<file path="config.mk">
export PLATFORM = ihp-sg13g2
export DESIGN_NAME = fwd_hazard_ctrl
export DESIGN_NICKNAME = d
export VERILOG_FILES = /design/src/rtl/fwd_hazard_ctrl.sv
export SDC_FILE = /design/constraint.sdc
export NUM_CORES = 1
export LEC_CHECK = 0
export ABC_AREA = 1
export BUFFER_PORTS_ARGS = -buffer_cell sg13g2_buf_2
export CAP_MARGIN = 30
export CORE_AREA = 22 22 92 95
export DETAILED_ROUTE_END_ITERATION = 12
export DIE_AREA = 0 0 114 117
export PLACE_DENSITY = 0.82
export SETUP_SLACK_MARGIN = 0.15
export SLEW_MARGIN = 40
export SYNTH_ARGS = -nofsm -noshare
export SYNTH_HDL_FRONTEND = slang
export SYNTH_SLANG_ARGS = --single-unit
</file>
<file path="constraint.sdc">
create_clock -name clk -period 1.5 [get_ports clk]
set_input_delay 0.15 -clock clk [delete_from_list [all_inputs] [get_ports clk]]
set_output_delay 0.15 -clock clk [all_outputs]
set_load 0.02 [all_outputs]
</file>
<file path="src/rtl/fwd_hazard_ctrl.sv">
// fwd_hazard_ctrl: operand-forwarding select and decode-stage hazard control
// for an in-order pipeline with a single non-pipelined multi-cycle unit.
// Forwarding is purely combinational. Stalls come from a one-cycle load-use
// window and from a countdown scoreboard that covers the multi-cycle unit.
module fwd_hazard_ctrl #(
    parameter int AW     = 5,   // register address width
    parameter int NSRC   = 2,   // number of source-operand ports
    parameter int MC_LAT = 4    // multi-cycle op latency, 2..15
) (
    input  logic                 clk,
    input  logic                 rst,

    // Decode stage
    input  logic                 id_valid,
    input  logic [NSRC*AW-1:0]   id_src,
    input  logic [NSRC-1:0]      id_src_used,
    input  logic [AW-1:0]        id_dst,
    input  logic                 id_regwrite,
    input  logic                 id_is_load,
    input  logic                 id_is_mc,

    // Execute stage sources
    input  logic [NSRC*AW-1:0]   ex_src,
    input  logic [NSRC-1:0]      ex_src_used,

    // Later-stage destinations
    input  logic [AW-1:0]        ex_mem_rd,
    input  logic                 ex_mem_regwrite,
    input  logic [AW-1:0]        mem_wb_rd,
    input  logic                 mem_wb_regwrite,

    output logic [NSRC*2-1:0]    fwd_sel,
    output logic                 stall,
    output logic                 mc_busy
);

    localparam logic [3:0] MC_LAT_C = 4'(MC_LAT);

    // Hazard state
    logic            r_ld_pending;
    logic [AW-1:0]   r_ld_rd;
    logic [3:0]      r_mc_cnt;
    logic [AW-1:0]   r_mc_rd;

    // Decode-side comparison results
    logic            w_ld_hit;
    logic            w_mc_raw;
    logic            w_mc_waw;
    logic            w_ld_stall;
    logic            w_mc_stall;
    logic            w_accept;
    logic            w_accept_ld;
    logic            w_accept_mc;

    // Per-port forward select; EX/MEM wins over MEM/WB, register 0 never forwards
    always_comb begin
        // NOTE: assign a default before any conditional path so no latch is inferred.
        fwd_sel = '0;
        for (int i = 0; i < NSRC; i++) begin
            if (ex_src_used[i] && (ex_src[i*AW +: AW] != '0)) begin
                if (ex_mem_regwrite && (ex_mem_rd == ex_src[i*AW +: AW]))
                    fwd_sel[i*2 +: 2] = 2'b01;
                else if (mem_wb_regwrite && (mem_wb_rd == ex_src[i*AW +: AW]))
                    fwd_sel[i*2 +: 2] = 2'b10;
            end
        end
    end

    // Compare each used decode source against the pending load and mc destinations
    always_comb begin
        w_ld_hit = 1'b0;
        w_mc_raw = 1'b0;
        for (int i = 0; i < NSRC; i++) begin
            if (id_src_used[i]) begin
                if (id_src[i*AW +: AW] == r_ld_rd) w_ld_hit = 1'b1;
                if (id_src[i*AW +: AW] == r_mc_rd) w_mc_raw = 1'b1;
            end
        end
    end

    // A zero destination in either tracker means "nothing to wait for",
    // which also keeps register 0 out of every stall term.
    assign w_mc_waw   = id_regwrite && (id_dst == r_mc_rd);
    assign mc_busy    = (r_mc_cnt != 4'd0);

    assign w_ld_stall = id_valid && r_ld_pending && (r_ld_rd != '0) && w_ld_hit;
    assign w_mc_stall = id_valid && mc_busy &&
                        (id_is_mc || ((r_mc_rd != '0) && (w_mc_raw || w_mc_waw)));
    assign stall      = w_ld_stall || w_mc_stall;

    // An instruction that is both load and mc is handled as mc only
    assign w_accept    = id_valid && !stall;
    assign w_accept_mc = w_accept && id_is_mc;
    assign w_accept_ld = w_accept && id_is_load && id_regwrite && !id_is_mc;

    // Load tracker: open a one-cycle load-use window after an accepted load
    always_ff @(posedge clk or posedge rst) begin
        if (rst) begin
            r_ld_pending <= 1'b0;
            r_ld_rd      <= '0;
        end else begin
            // NOTE: non-blocking so every register here samples pre-edge values.
            r_ld_pending <= w_accept_ld;
            if (w_accept_ld)
                r_ld_rd <= id_dst;
        end
    end

    // Multi-cycle scoreboard: load latency on issue, count down every cycle
    // (including stalled ones); result is written back on the 1->0 edge
    always_ff @(posedge clk or posedge rst) begin
        if (rst) begin
            r_mc_cnt <= 4'd0;
            r_mc_rd  <= '0;
        end else if (w_accept_mc) begin
            r_mc_cnt <= MC_LAT_C;
            r_mc_rd  <= id_regwrite ? id_dst : '0;
        end else if (r_mc_cnt != 4'd0) begin
            r_mc_cnt <= r_mc_cnt - 4'd1;
        end
    end

endmodule

</file>
== Yosys cells after proc, flatten, opt, wreduce, memory -nomap -nowiden ==
Index checks and enable logic that the tools add are counted.
Storage, ports and cells
  bits in registers: 15
  bits in latches: 0
  RAM bits: 0
  memory bits (read-only): 0
  input bits: 47
  output and inout bits: 6
  logic and storage cells: 60
  memories kept: 0
Operators by class
  $add $sub $neg: 1
  multipliers: 0
  divide/modulo/power cells: 0
  $lt $le $gt $ge: 0
  equality and inequality tests: 9
  shift operators: 0
  mux-type cells: 17
  bitwise operators: 0
  reduce and logical (&&, ||, !) cells: 29
Operator list (number)
  $eq A5 B5 Y1: 9
  $reduce_bool A5 Y1: 4
  $logic_and A1 B1 Y1: 18
  $mux W2: 6
  $mux W1: 8
  $mux W4: 2
  $mux W5: 1
  $reduce_bool A4 Y1: 1
  $sub A4 B1 Y4 const B: 1
  $logic_or A1 B1 Y1: 3
  $logic_not A1 Y1: 2
  $reduce_bool A2 Y1: 1

== Longest topological paths before layout ==
Gate-level depths: netlist (run 1).
  depth after elaboration: 15
  depth in mapped cells: 12
  depth with buffers taken out: 12

== Worst setup path before layout (run 1) ==
No wires, ideal clock.
  kind: register -> register
  start: register r_mc_rd[1]
  end: register r_mc_rd[0]
  library setup time: 0.120 ns
  arrival: 0.932 ns
  data required time: 1.380 ns
  slack: 0.448 ns
  cell stages (with the launch flop): 11
  path buffers: 0
  period minus slack after synthesis: 1.052 ns
  cells stage by stage: dfrbpq_1 > xor2_1 > nor2b_1 > nand3_1 > nand3_1 > nand2_1 > nand2_2 > nand2_2 > nand4_1 > nand2_1 > nand2_1
On the way
  longest elaborated chain between the ends: 13
  elaborated cells on any way between the ends: 17
  those cells by class: eq/ne (3); mux (4); reduce/logical (10)
RTL lines
  from (decl): line 43  | logic [AW-1:0] r_mc_rd;
  from (signal assigned): line 117  | r_mc_rd <= id_regwrite ? id_dst : '0;
  $eq A5 B5 Y1: line 76  | if (id_src[i*AW +: AW] == r_mc_rd) w_mc_raw = 1'b1;
  $mux W1: line 76
  $mux W1: line 74  | if (id_src_used[i]) begin
  $mux W1: line 76
  $mux W1: line 74
  $logic_or A1 B1 Y1: line 88  | (id_is_mc || ((r_mc_rd != '0) && (w_mc_raw || w_mc_waw)));
  $logic_and A1 B1 Y1 (*): line 88
  $logic_or A1 B1 Y1 (*): line 88
  $logic_and A1 B1 Y1 (*): line 87  | assign w_mc_stall = id_valid && mc_busy &&
  $logic_or A1 B1 Y1 (*): line 89  | assign stall = w_ld_stall || w_mc_stall;
  $logic_not A1 Y1 (*): line 92  | assign w_accept = id_valid && !stall;
  $logic_and A1 B1 Y1 (*): line 92
  $logic_and A1 B1 Y1 (*): line 93  | assign w_accept_mc = w_accept && id_is_mc;
Mark *: on every way between the ends. The rest lies on a longest branch, timed or not.
A chain may end at the register's enable or synchronous reset.

== Worst setup path in the final report (run 1) ==
  start: register r_mc_rd[1]
  end: output port stall
On the way
  longest elaborated chain between the ends: 10
  elaborated cells on any way between the ends: 14
  those cells by class: eq/ne (3); mux (4); reduce/logical (7)
RTL lines
  $eq A5 B5 Y1: line 76
  $mux W1: line 76
  $mux W1: line 74
  $mux W1: line 76
  $mux W1: line 74
  $logic_or A1 B1 Y1: line 88
  $logic_and A1 B1 Y1 (*): line 88
  $logic_or A1 B1 Y1 (*): line 88
  $logic_and A1 B1 Y1 (*): line 87
  $logic_or A1 B1 Y1 (*): line 89
  to (decl): line 33  | output logic stall,
Marks and branches as above.

==> results.ini, run 1 <==
[routing]
drc=0
wl_per_cell_um=22.76
drtAntennaViolNets=0
drt-vias-per-instance=5.685
wl_metal2_um=3639
wl_metal4_um=158
initialDrtViolationCount=98
routed_wl_um=6509
vias=1626
metal3_length_um=2712
drt_first_pass_iters=4

[placed_design]
dp_hpwl_um=5224
dpl_cell_area_sq_um=3001
gp_congestion=0.5660
port_buffers=52
dpl.cell_count=263
place_worst_setup_slack_ns=0.1506

[clock_tree]
clk_pin_slew_ns=0.03
cts.sink_count=15
clk_latency_ns=0.18
cts_buffer_depth=2
cts_root_buffer=buf_4
cts_inserted_buffers=5
h-tree-depth=2
cts_tree=built

[sta]
setup_violations=0
fanout_violations=0
rsz0062_at_grt=yes
clock-skew-final_ns=0.001464
tightest_slew_ns=0.2044
fin_ws_ns=0.1919
period_needed_ns=1.308
post-route-period-util=0.8721
fmax_ghz=0.7644
relSlewSlack=0.9185
slew_violations=0
tns_ns=0
finalHoldViolCount=0

[finish]
num_antenna_cells=0
nNetsFinal=334
final_util=0.6628
final_cells=286
area_growth_pct=31.37
final_cell_area_sq_um=3313
drive_above_1_share=0.3112

[worst_setup_path]
crit_slowest_cell=dfrbpq_2
crit_path_cell_trace=xor2_1, nor3_2, nand2_1, nand3_1, nand2_1, nand2_2, a21oi_2, buf_8, inv_4, buf_8
startpoint_type=flip-flop
crit_family=simple AND/OR/NAND/NOR gates
crit_type=flip-flop to output pin
worstSetupEndpointType=output pin
crit_arrival_ns=1.16
worst-path-buf-inv=3
cp_max_fo=6
cp_slowest_stage_delay_ns=0.23
cp_data_required_time_ns=1.35

[grt]
grt_usage=0.06525
grt_pass1_vias=1586
grt_antenna_before_repair=0
grt_pass1_wl_um=9597
grt_start_max_net_pins=8
overflow=0

[floorplan]
tap_cells=0
coreArea_sq_um=4999
row_count=19
dieArea_sq_um=13340
die_h_um=117
start_util=0.5045
dieWidth_um=114
ios=53

[power_and_ir_drop]
internal_power_uw=1067
pwr-share-clk=0.145
netSwitchingFraction=0.2815
power_density_nw_per_um2=448.3
peakVddDrop_mv=7.054
p_seq_frac=0.519
p_sw_uw=418.1
comb_power_share=0.336
p_leak_uw=0.1183

[status]
run_status=complete, no violations

[synth]
ys_top_cells_by_area=dfrbpq_1, nand2_1, xor2_1, nand4_1, xnor2_1
ys_ff_latch=15
synth_area_sq_um=2522
ys_warn_count=1
avgSynthCellArea_sq_um=12.13
syn_inst=208
synth_top_area_share=0.2914
ys_seq_area_frac=0.2914
yosysUniqueCellTypes=25
yosys.area.top_type=dfrbpq_1
syn_nets=255

[flow_run]
max-cap-violations=0

[worst_hold_path]
hold_class=primary input to flip-flop

==> Yosys cell counts <==
master / instances
a21oi_1: 6
a221oi_1: 2
and2_1: 1
and3_1: 2
and4_1: 1
buf_1: 1
buf_4: 2
dfrbpq_1: 15
inv_1: 21
inv_2: 5
inv_4: 1
nand2_1: 47
nand2_2: 3
nand2b_1: 6
nand3_1: 7
nand4_1: 16
nor2_1: 15
nor2_2: 2
nor2b_1: 11
nor3_1: 4
nor3_2: 1
nor4_1: 7
o21ai_1: 6
xnor2_1: 9
xor2_1: 17
==> final timing paths <==
path | from | depth (start not counted) | slack, ns | endpoint
worst min-delay path | id_dst[2] | 3 | 0.17 | r_ld_rd[2]$_DFFE_PP0P_
worst min register to register | r_mc_cnt[0]$_DFFE_PP0P_ | 1 | 0.28 | r_mc_cnt[0]$_DFFE_PP0P_
max in group asynchronous | rst | 3 | 0.98 | r_mc_rd[1]$_DFFE_PP0P_
min in group asynchronous | rst | 2 | 0.31 | r_ld_rd[3]$_DFFE_PP0P_
worst max register to register | r_ld_rd[0]$_DFFE_PP0P_ | 11 | 0.21 | r_mc_rd[2]$_DFFE_PP0P_
worst max-delay path | r_mc_rd[1]$_DFFE_PP0P_ | 10 | 0.19 | stall
==> worst reg2reg max path, stage delays in order, from the launching register on <==
cell and delay [ns]:
dfrbpq_2 0.21, xnor2_1 0.09, and3_1 0.12, nand4_1 0.16
buf_1 0.11, buf_1 0.06, nand2_1 0.03, nand2b_1 0.09
nand4_1 0.08, buf_2 0.13, nand2_2 0.05, nand2_1 0.05
==> layout by cell type, fill, tap and decap left out, drive strengths merged, types with 7 or more instances in the layout <==
master / count
nand3: 7
nor2b: 11
nor2: 17
buf: 80
dfrbpq: 15
xor2: 17
nand4: 16
xnor2: 9
nand2: 50
inv: 28
nor4: 7
==> layer usage <==
metal   share of wire  global-route usage
Metal2           0.56              0.1690
Metal3           0.42             0.09961
Metal4          0.024                   0
Metal5              0                   0
==> state kept, by name, indices dropped and copies added, names as in the netlist <==
name / cells
r_mc_cnt: 4
r_ld_rd: 5
r_mc_rd: 5
r_ld_pending: 1
==> power groups by stage <==
stage | clock network, uW | logic [uW] | registers, uW
global placement | 0 | 400 | 764
CTS | 219 | 430 | 770
finish | 216 | 499 | 770
floorplan | 0 | 287 | 745
detailed placement | 0 | 412 | 767
global route | 238 | 552 | 779
==> final cells by class <==
type,count,area (sq um)
clock buffer,5,72.58
clock inverter,1,5.443
fill,299,1686
inverter,27,168.7
multi-input combinational,163,1622
sequential,15,749.3
timing repair buffer,75,694.9
==> metrics by stage <==
stage          hold slack, ns  power, uW
2_1_floorplan          0.2532       1033
3_3_place_gp           0.2719       1164
3_5_place_dp           0.2737       1179
4_1_cts                0.1757       1419
5_1_grt                0.1718       1569
6_report               0.1740       1485
==> what timing repair did <==
action	CTS	global route
hold buffers	0	0
pin swaps	2	9
resized for setup	12	11
setup endpoints to repair	4	11
setup buffers	3	14
==> logic make-up after synthesis <==
kind of cell,share of synthesized area
AO/OA/AOI/OAI,0.05468
flip-flops,0.2914
XOR/XNOR,0.1496
buffers and inverters,0.07842
AND/OR/NAND/NOR,0.4259
No activity file was read; power rests on OpenSTA's default activity.
==> run 2, diff against run 1 <==
--- a/config.mk
+++ b/config.mk
@@ -8,10 +8,10 @@
 export ABC_AREA = 1
 export BUFFER_PORTS_ARGS = -buffer_cell sg13g2_buf_2
 export CAP_MARGIN = 30
-export CORE_AREA = 22 22 92 95
+export CORE_AREA = 22 22 91 94
 export DETAILED_ROUTE_END_ITERATION = 12
-export DIE_AREA = 0 0 114 117
-export PLACE_DENSITY = 0.82
+export DIE_AREA = 0 0 113 116
+export PLACE_DENSITY = 0.84
 export SETUP_SLACK_MARGIN = 0.15
 export SLEW_MARGIN = 40
 export SYNTH_ARGS = -nofsm -noshare
==> constraint.sdc (replaced) <==
create_clock -name clk -period 1.6 [get_ports clk]
set_input_delay 0.16 -clock clk [delete_from_list [all_inputs] [get_ports clk]]
set_output_delay 0.16 -clock clk [all_outputs]
set_load 0.02 [all_outputs]
==> run 2 against run 1 <==
Critical path depth decreased by 3; global-route usage about the same; routed wire length decreased by 7.0%; hold slack improved by 0.0047 ns; critical endpoint unchanged; via count decreased by 4.6%; worst setup slack improved by 0.063 ns; sequential power decreased by 7.0%; first-iteration DRC count decreased by 18%; largest power group unchanged.
==> results.ini, run 2 (synthesis results as in run 1) <==
[placed_design]
gp_congestion=0.5326
place_worst_setup_slack_ns=0.2707
dp_hpwl_um=5155
dpl.cell_count=261
port_buffers=52

[routing]
drc=0
initialDrtViolationCount=80
drt-vias-per-instance=5.809
drt_first_pass_iters=4
routed_wl_um=6055
wl_per_cell_um=22.68
vias=1551
drtAntennaViolNets=0

[worst_setup_path]
rrSetupSlack_ns=0.30
crit_arrival_ns=1.18
r2r-start=r_mc_rd[1]$_DFFE_PP0P_
worstSetupStartpoint=r_ld_rd[0]$_DFFE_PP0P_
crit_end=stall
crit_type=flip-flop to output pin
regToRegEndpoint=r_ld_rd[1]$_DFFE_PP0P_
worstSetupEndpointType=output pin
ff2ff_path_depth=10
cp_max_fo=5
cp_data_required_time_ns=1.44
startpoint_type=flip-flop

[finish]
nNetsFinal=315
final_cells=267
fillers=280
top_regs=r_ld_rd x5, r_mc_rd x5, r_mc_cnt x4
ff_latch_area_sq_um=734.8
drive_above_1_share=0.2659
area_growth_pct=20.72
layout_common_cells=buf_2, nand2_1, inv_1
num_antenna_cells=0
final_common_cell=buf_2
multi_input_area_sq_um=1595

[floorplan]
dieWidth_um=113
start_util=0.5400
ios=53
die_h_um=116
tap_cells=0
coreArea_sq_um=4670
dieArea_sq_um=13110
row_count=18

[sta]
clock-skew-final_ns=0.008427
tightest_slew_ns=0.2851
post-route-period-util=0.8405
fmax_ghz=0.7436
whs_ns=0.1787
rsz0062_at_grt=no
fin_ws_ns=0.2552
period_needed_ns=1.345
fanout_violations=0
setup_violations=0
slew_violations=0
finalHoldViolCount=0
relSlewSlack=0.8863
tns_ns=0

[grt]
grt_start_max_net_pins=9
overflow=0
grt_antenna_before_repair=0
grt_pass1_wl_um=9439
grt_usage=0.06492
grt_pass1_vias=1472

[clock_tree]
cts_root_buffer=buf_2
clk_pin_slew_ns=0.05
clk_latency_ns=0.19
cts.sink_count=15
cts_tree=built
h-tree-depth=2
hold_buffers=0
cts_buffer_depth=2
cts_inserted_buffers=5

[worst_hold_path]
hold_class=primary input to flip-flop
whs_path_depth=3

[power_and_ir_drop]
power_density_nw_per_um2=413.1
total_power_uw=1258
peakVddDrop_mv=4.809
p_leak_uw=0.1116

[status]
run_status=complete, no violations

[flow_run]
max-cap-violations=0

## run 2: cell count changes in the layout (fill, tap and decap cells not counted), sizes merged
cell,previous run,this run
buf,80,61
## run 2: stage by stage
stage	utilization	cell area, sq um
2_1_floorplan	-	2522
3_3_place_gp	0.6399	2988
3_5_place_dp	0.6399	2988
4_1_cts	0.6507	3039
5_1_grt	0.6519	3045
6_report	0.6519	3045
## run 2: power by group
part	internal, uW	switching, uW
logic	185	206
registers	638	77.9
clock network	63.6	87.1
total	887	371
## run 2: cell type report
class / count / area share
repair buffers: 56 / 0.1651
flip-flops and latches: 15 / 0.2414
clock buffers: 5 / 0.01490
clock inverters: 1 / 0.001788
inverters: 27 / 0.05304
multi-input cells: 163 / 0.5238
## run 2: critical path, stage by stage (launching register included)
cell and delay [ns]:
dfrbpq_1 0.25, xnor2_1 0.12, and3_1 0.12, nand4_1 0.16, a21oi_1 0.13, a21oi_2 0.07, inv_1 0.05, buf_2 0.11
## run 2: worst min path at each step
stage,start,to,slack (ns)
global route,id_dst[0],r_ld_rd[0]$_DFFE_PP0P_,0.18
finish,id_dst[0],r_ld_rd[0]$_DFFE_PP0P_,0.18
detailed placement,r_mc_cnt[0]$_DFFE_PP0P_,r_mc_cnt[0]$_DFFE_PP0P_,0.27
global placement,r_mc_cnt[0]$_DFFE_PP0P_,r_mc_cnt[0]$_DFFE_PP0P_,0.27
floorplan,r_mc_cnt[0]$_DFFE_PP0P_,r_mc_cnt[0]$_DFFE_PP0P_,0.26
CTS,id_dst[0],r_ld_rd[0]$_DFFE_PP0P_,0.17
## run 2: what timing repair did
| item | CTS | global route |
|---|---|---|
| gates resized for setup | 0 | 1 |
| setup endpoints to repair | 0 | 6 |
| setup buffers | 0 | 0 |
## run 2: routing by layer
layer / GRT usage / routed length (um)
Metal2: 0.1744 / 3366
Metal3: 0.09391 / 2527
Metal4: 0 / 161
Metal5: 0 / 0
==> run 3, diff against run 2 <==
--- a/config.mk
+++ b/config.mk
@@ -8,10 +8,10 @@
 export ABC_AREA = 1
 export BUFFER_PORTS_ARGS = -buffer_cell sg13g2_buf_2
 export CAP_MARGIN = 30
-export CORE_AREA = 22 22 91 94
+export CORE_AREA = 22 22 92 95
 export DETAILED_ROUTE_END_ITERATION = 12
-export DIE_AREA = 0 0 113 116
-export PLACE_DENSITY = 0.84
+export DIE_AREA = 0 0 114 117
+export PLACE_DENSITY = 0.82
 export SETUP_SLACK_MARGIN = 0.15
 export SLEW_MARGIN = 40
 export SYNTH_ARGS = -nofsm -noshare
==> constraint.sdc (replaced) <==
create_clock -name clk -period 1.35 [get_ports clk]
set_input_delay 0.135 -clock clk [delete_from_list [all_inputs] [get_ports clk]]
set_output_delay 0.135 -clock clk [all_outputs]
set_load 0.02 [all_outputs]
==> run 3 against run 2 <==
Global-route usage hardly changed; first-iteration DRC count is 10% lower; routed wire length is 6.2% higher; critical endpoint unchanged; largest power group unchanged.
==> results.ini, run 3 (synthesis results as in run 1) <==
[clock_tree]
cts_root_buffer=buf_4
h-tree-depth=2
cts.sink_count=15
cts_buffer_depth=2
clk_pin_slew_ns=0.04
cts_inserted_buffers=5
clk_latency_ns=0.18
cts_tree=built

[routing]
initialDrtViolationCount=72
drt_first_pass_iters=4
drt-vias-per-instance=5.659
vias=1624
drc=0
drtAntennaViolNets=0
routed_wl_um=6428
wl_per_cell_um=22.40

[worst_setup_path]
crit_type=flip-flop to output pin
cp_common_cell=a21oi_2
worstSetupStartpoint=r_ld_rd[3]$_DFFE_PP0P_
cp_data_required_time_ns=1.22
worstSetupEndpointType=output pin
cp_max_fo=4
startpoint_type=flip-flop
crit_arrival_ns=1.13
crit_slowest_cell=dfrbpq_2
crit_path_cell_trace=buf_1, nor2_1, nor3_1, nand4_1, a21oi_2, a21oi_2, buf_2, inv_2, buf_8
r2r-start=r_mc_rd[4]$_DFFE_PP0P_
cp_slowest_stage_delay_ns=0.20

[placed_design]
gp_congestion=0.5688
dp_hpwl_um=5140
port_buffers=52
dpl_cell_area_sq_um=3016
place_worst_setup_slack_ns=0.07790

[floorplan]
dieWidth_um=114
coreArea_sq_um=4999
dieArea_sq_um=13340
row_count=19
ios=53
die_h_um=117
tap_cells=0
start_util=0.5045

[worst_hold_path]
min_from=id_dst[4]
hold_class=primary input to flip-flop

[sta]
tightest_slew_ns=0.1969
fanout_violations=0
slew_violations=0
relSlewSlack=0.9215
fmax_ghz=0.7874
period_needed_ns=1.270
fin_ws_ns=0.08007
whs_ns=0.1480
post-route-period-util=0.9407
tns_ns=0
finalHoldViolCount=0
clock-skew-final_ns=0.002014
rsz0062_at_grt=yes
setup_violations=0

[finish]
final_cell_area_sq_um=3337
area_growth_pct=32.30
top_regs=r_ld_rd x5, r_mc_rd x5, r_mc_cnt x4
layout_common_cells=buf_2, nand2_1, inv_1, buf_1, xor2_1
drive_above_1_share=0.3449
num_antenna_cells=0
final_common_cell=buf_2
nNetsFinal=335

[grt]
grt_start_max_net_pins=8
grt_usage=0.06541
grt_pass1_wl_um=9648
grt_pass1_vias=1599
overflow=0
grt_antenna_before_repair=0

[power_and_ir_drop]
peakVddDrop_mv=5.205
p_leak_uw=0.1206
power_density_nw_per_um2=499.6

[flow_run]
max-cap-violations=0

[status]
run_status=complete, no violations

==> run 3: layout make-up <==
| type | instances | area, sq um |
|---|---|---|
| Multi-Input combinational cell | 163 | 1664 |
| Fill cell | 276 | 1662 |
| Sequential cell | 15 | 751.2 |
| Timing Repair Buffer | 76 | 678.6 |
| Inverter | 27 | 165.1 |
| Clock buffer | 5 | 72.58 |
| Clock inverter | 1 | 5.443 |
==> run 3: repair_timing <==
action                                  in CTS  in global routing
hold buffers                                 0                  0
setup buffers                                9                  7
pin swaps                                    5                  9
endpoints found under the setup margin      11                 13
cloned                                       0                  0
resized for setup                           14                 17
==> run 3: stage by stage <==
stage	cells	total power (uW)	utilization
5_1_grt	287	1756	0.6675
2_1_floorplan	208	1148	-
3_3_place_gp	265	1307	0.6033
4_1_cts	280	1604	0.6396
3_5_place_dp	265	1314	0.6033
6_report	287	1667	0.6675
==> run 3: path summary, 6_finish.rpt <==
path	to	slack (ns)	cells after the start
worst max-delay path	stall	0.08	9
max in group asynchronous	r_ld_rd[1]$_DFFE_PP0P_	0.85	3
worst max register to register	r_ld_pending$_DFF_PP0_	0.08	12
worst min register to register	r_mc_cnt[0]$_DFFE_PP0P_	0.29	1
worst min-delay path	r_ld_rd[4]$_DFFE_PP0P_	0.15	3
min in group asynchronous	r_mc_rd[2]$_DFFE_PP0P_	0.23	2
==> run 3: critical path, delay by kind of cell (launching register included) <==
family                 cells  cell delay, ns
DFF                        1            0.20
buffers and inverters      4            0.28
AOI/OAI and AO/OA          2            0.16
and+or+nand+nor            3            0.32
==> run 3: where the power goes <==
part	internal, uW	total (uW)	switching (uW)
sequential	771	857	85.3
clock	138	245	107
combinational	278	566	288
==> run 3: layer usage <==
metal | global-route usage | wire, um | up-vias
Metal5 | 0 | 0 | -
Metal4 | 0 | 179 | 0
Metal3 | 0.1004 | 2671 | 32
Metal2 | 0.1686 | 3576 | 742
Metal1 | - | - | 850
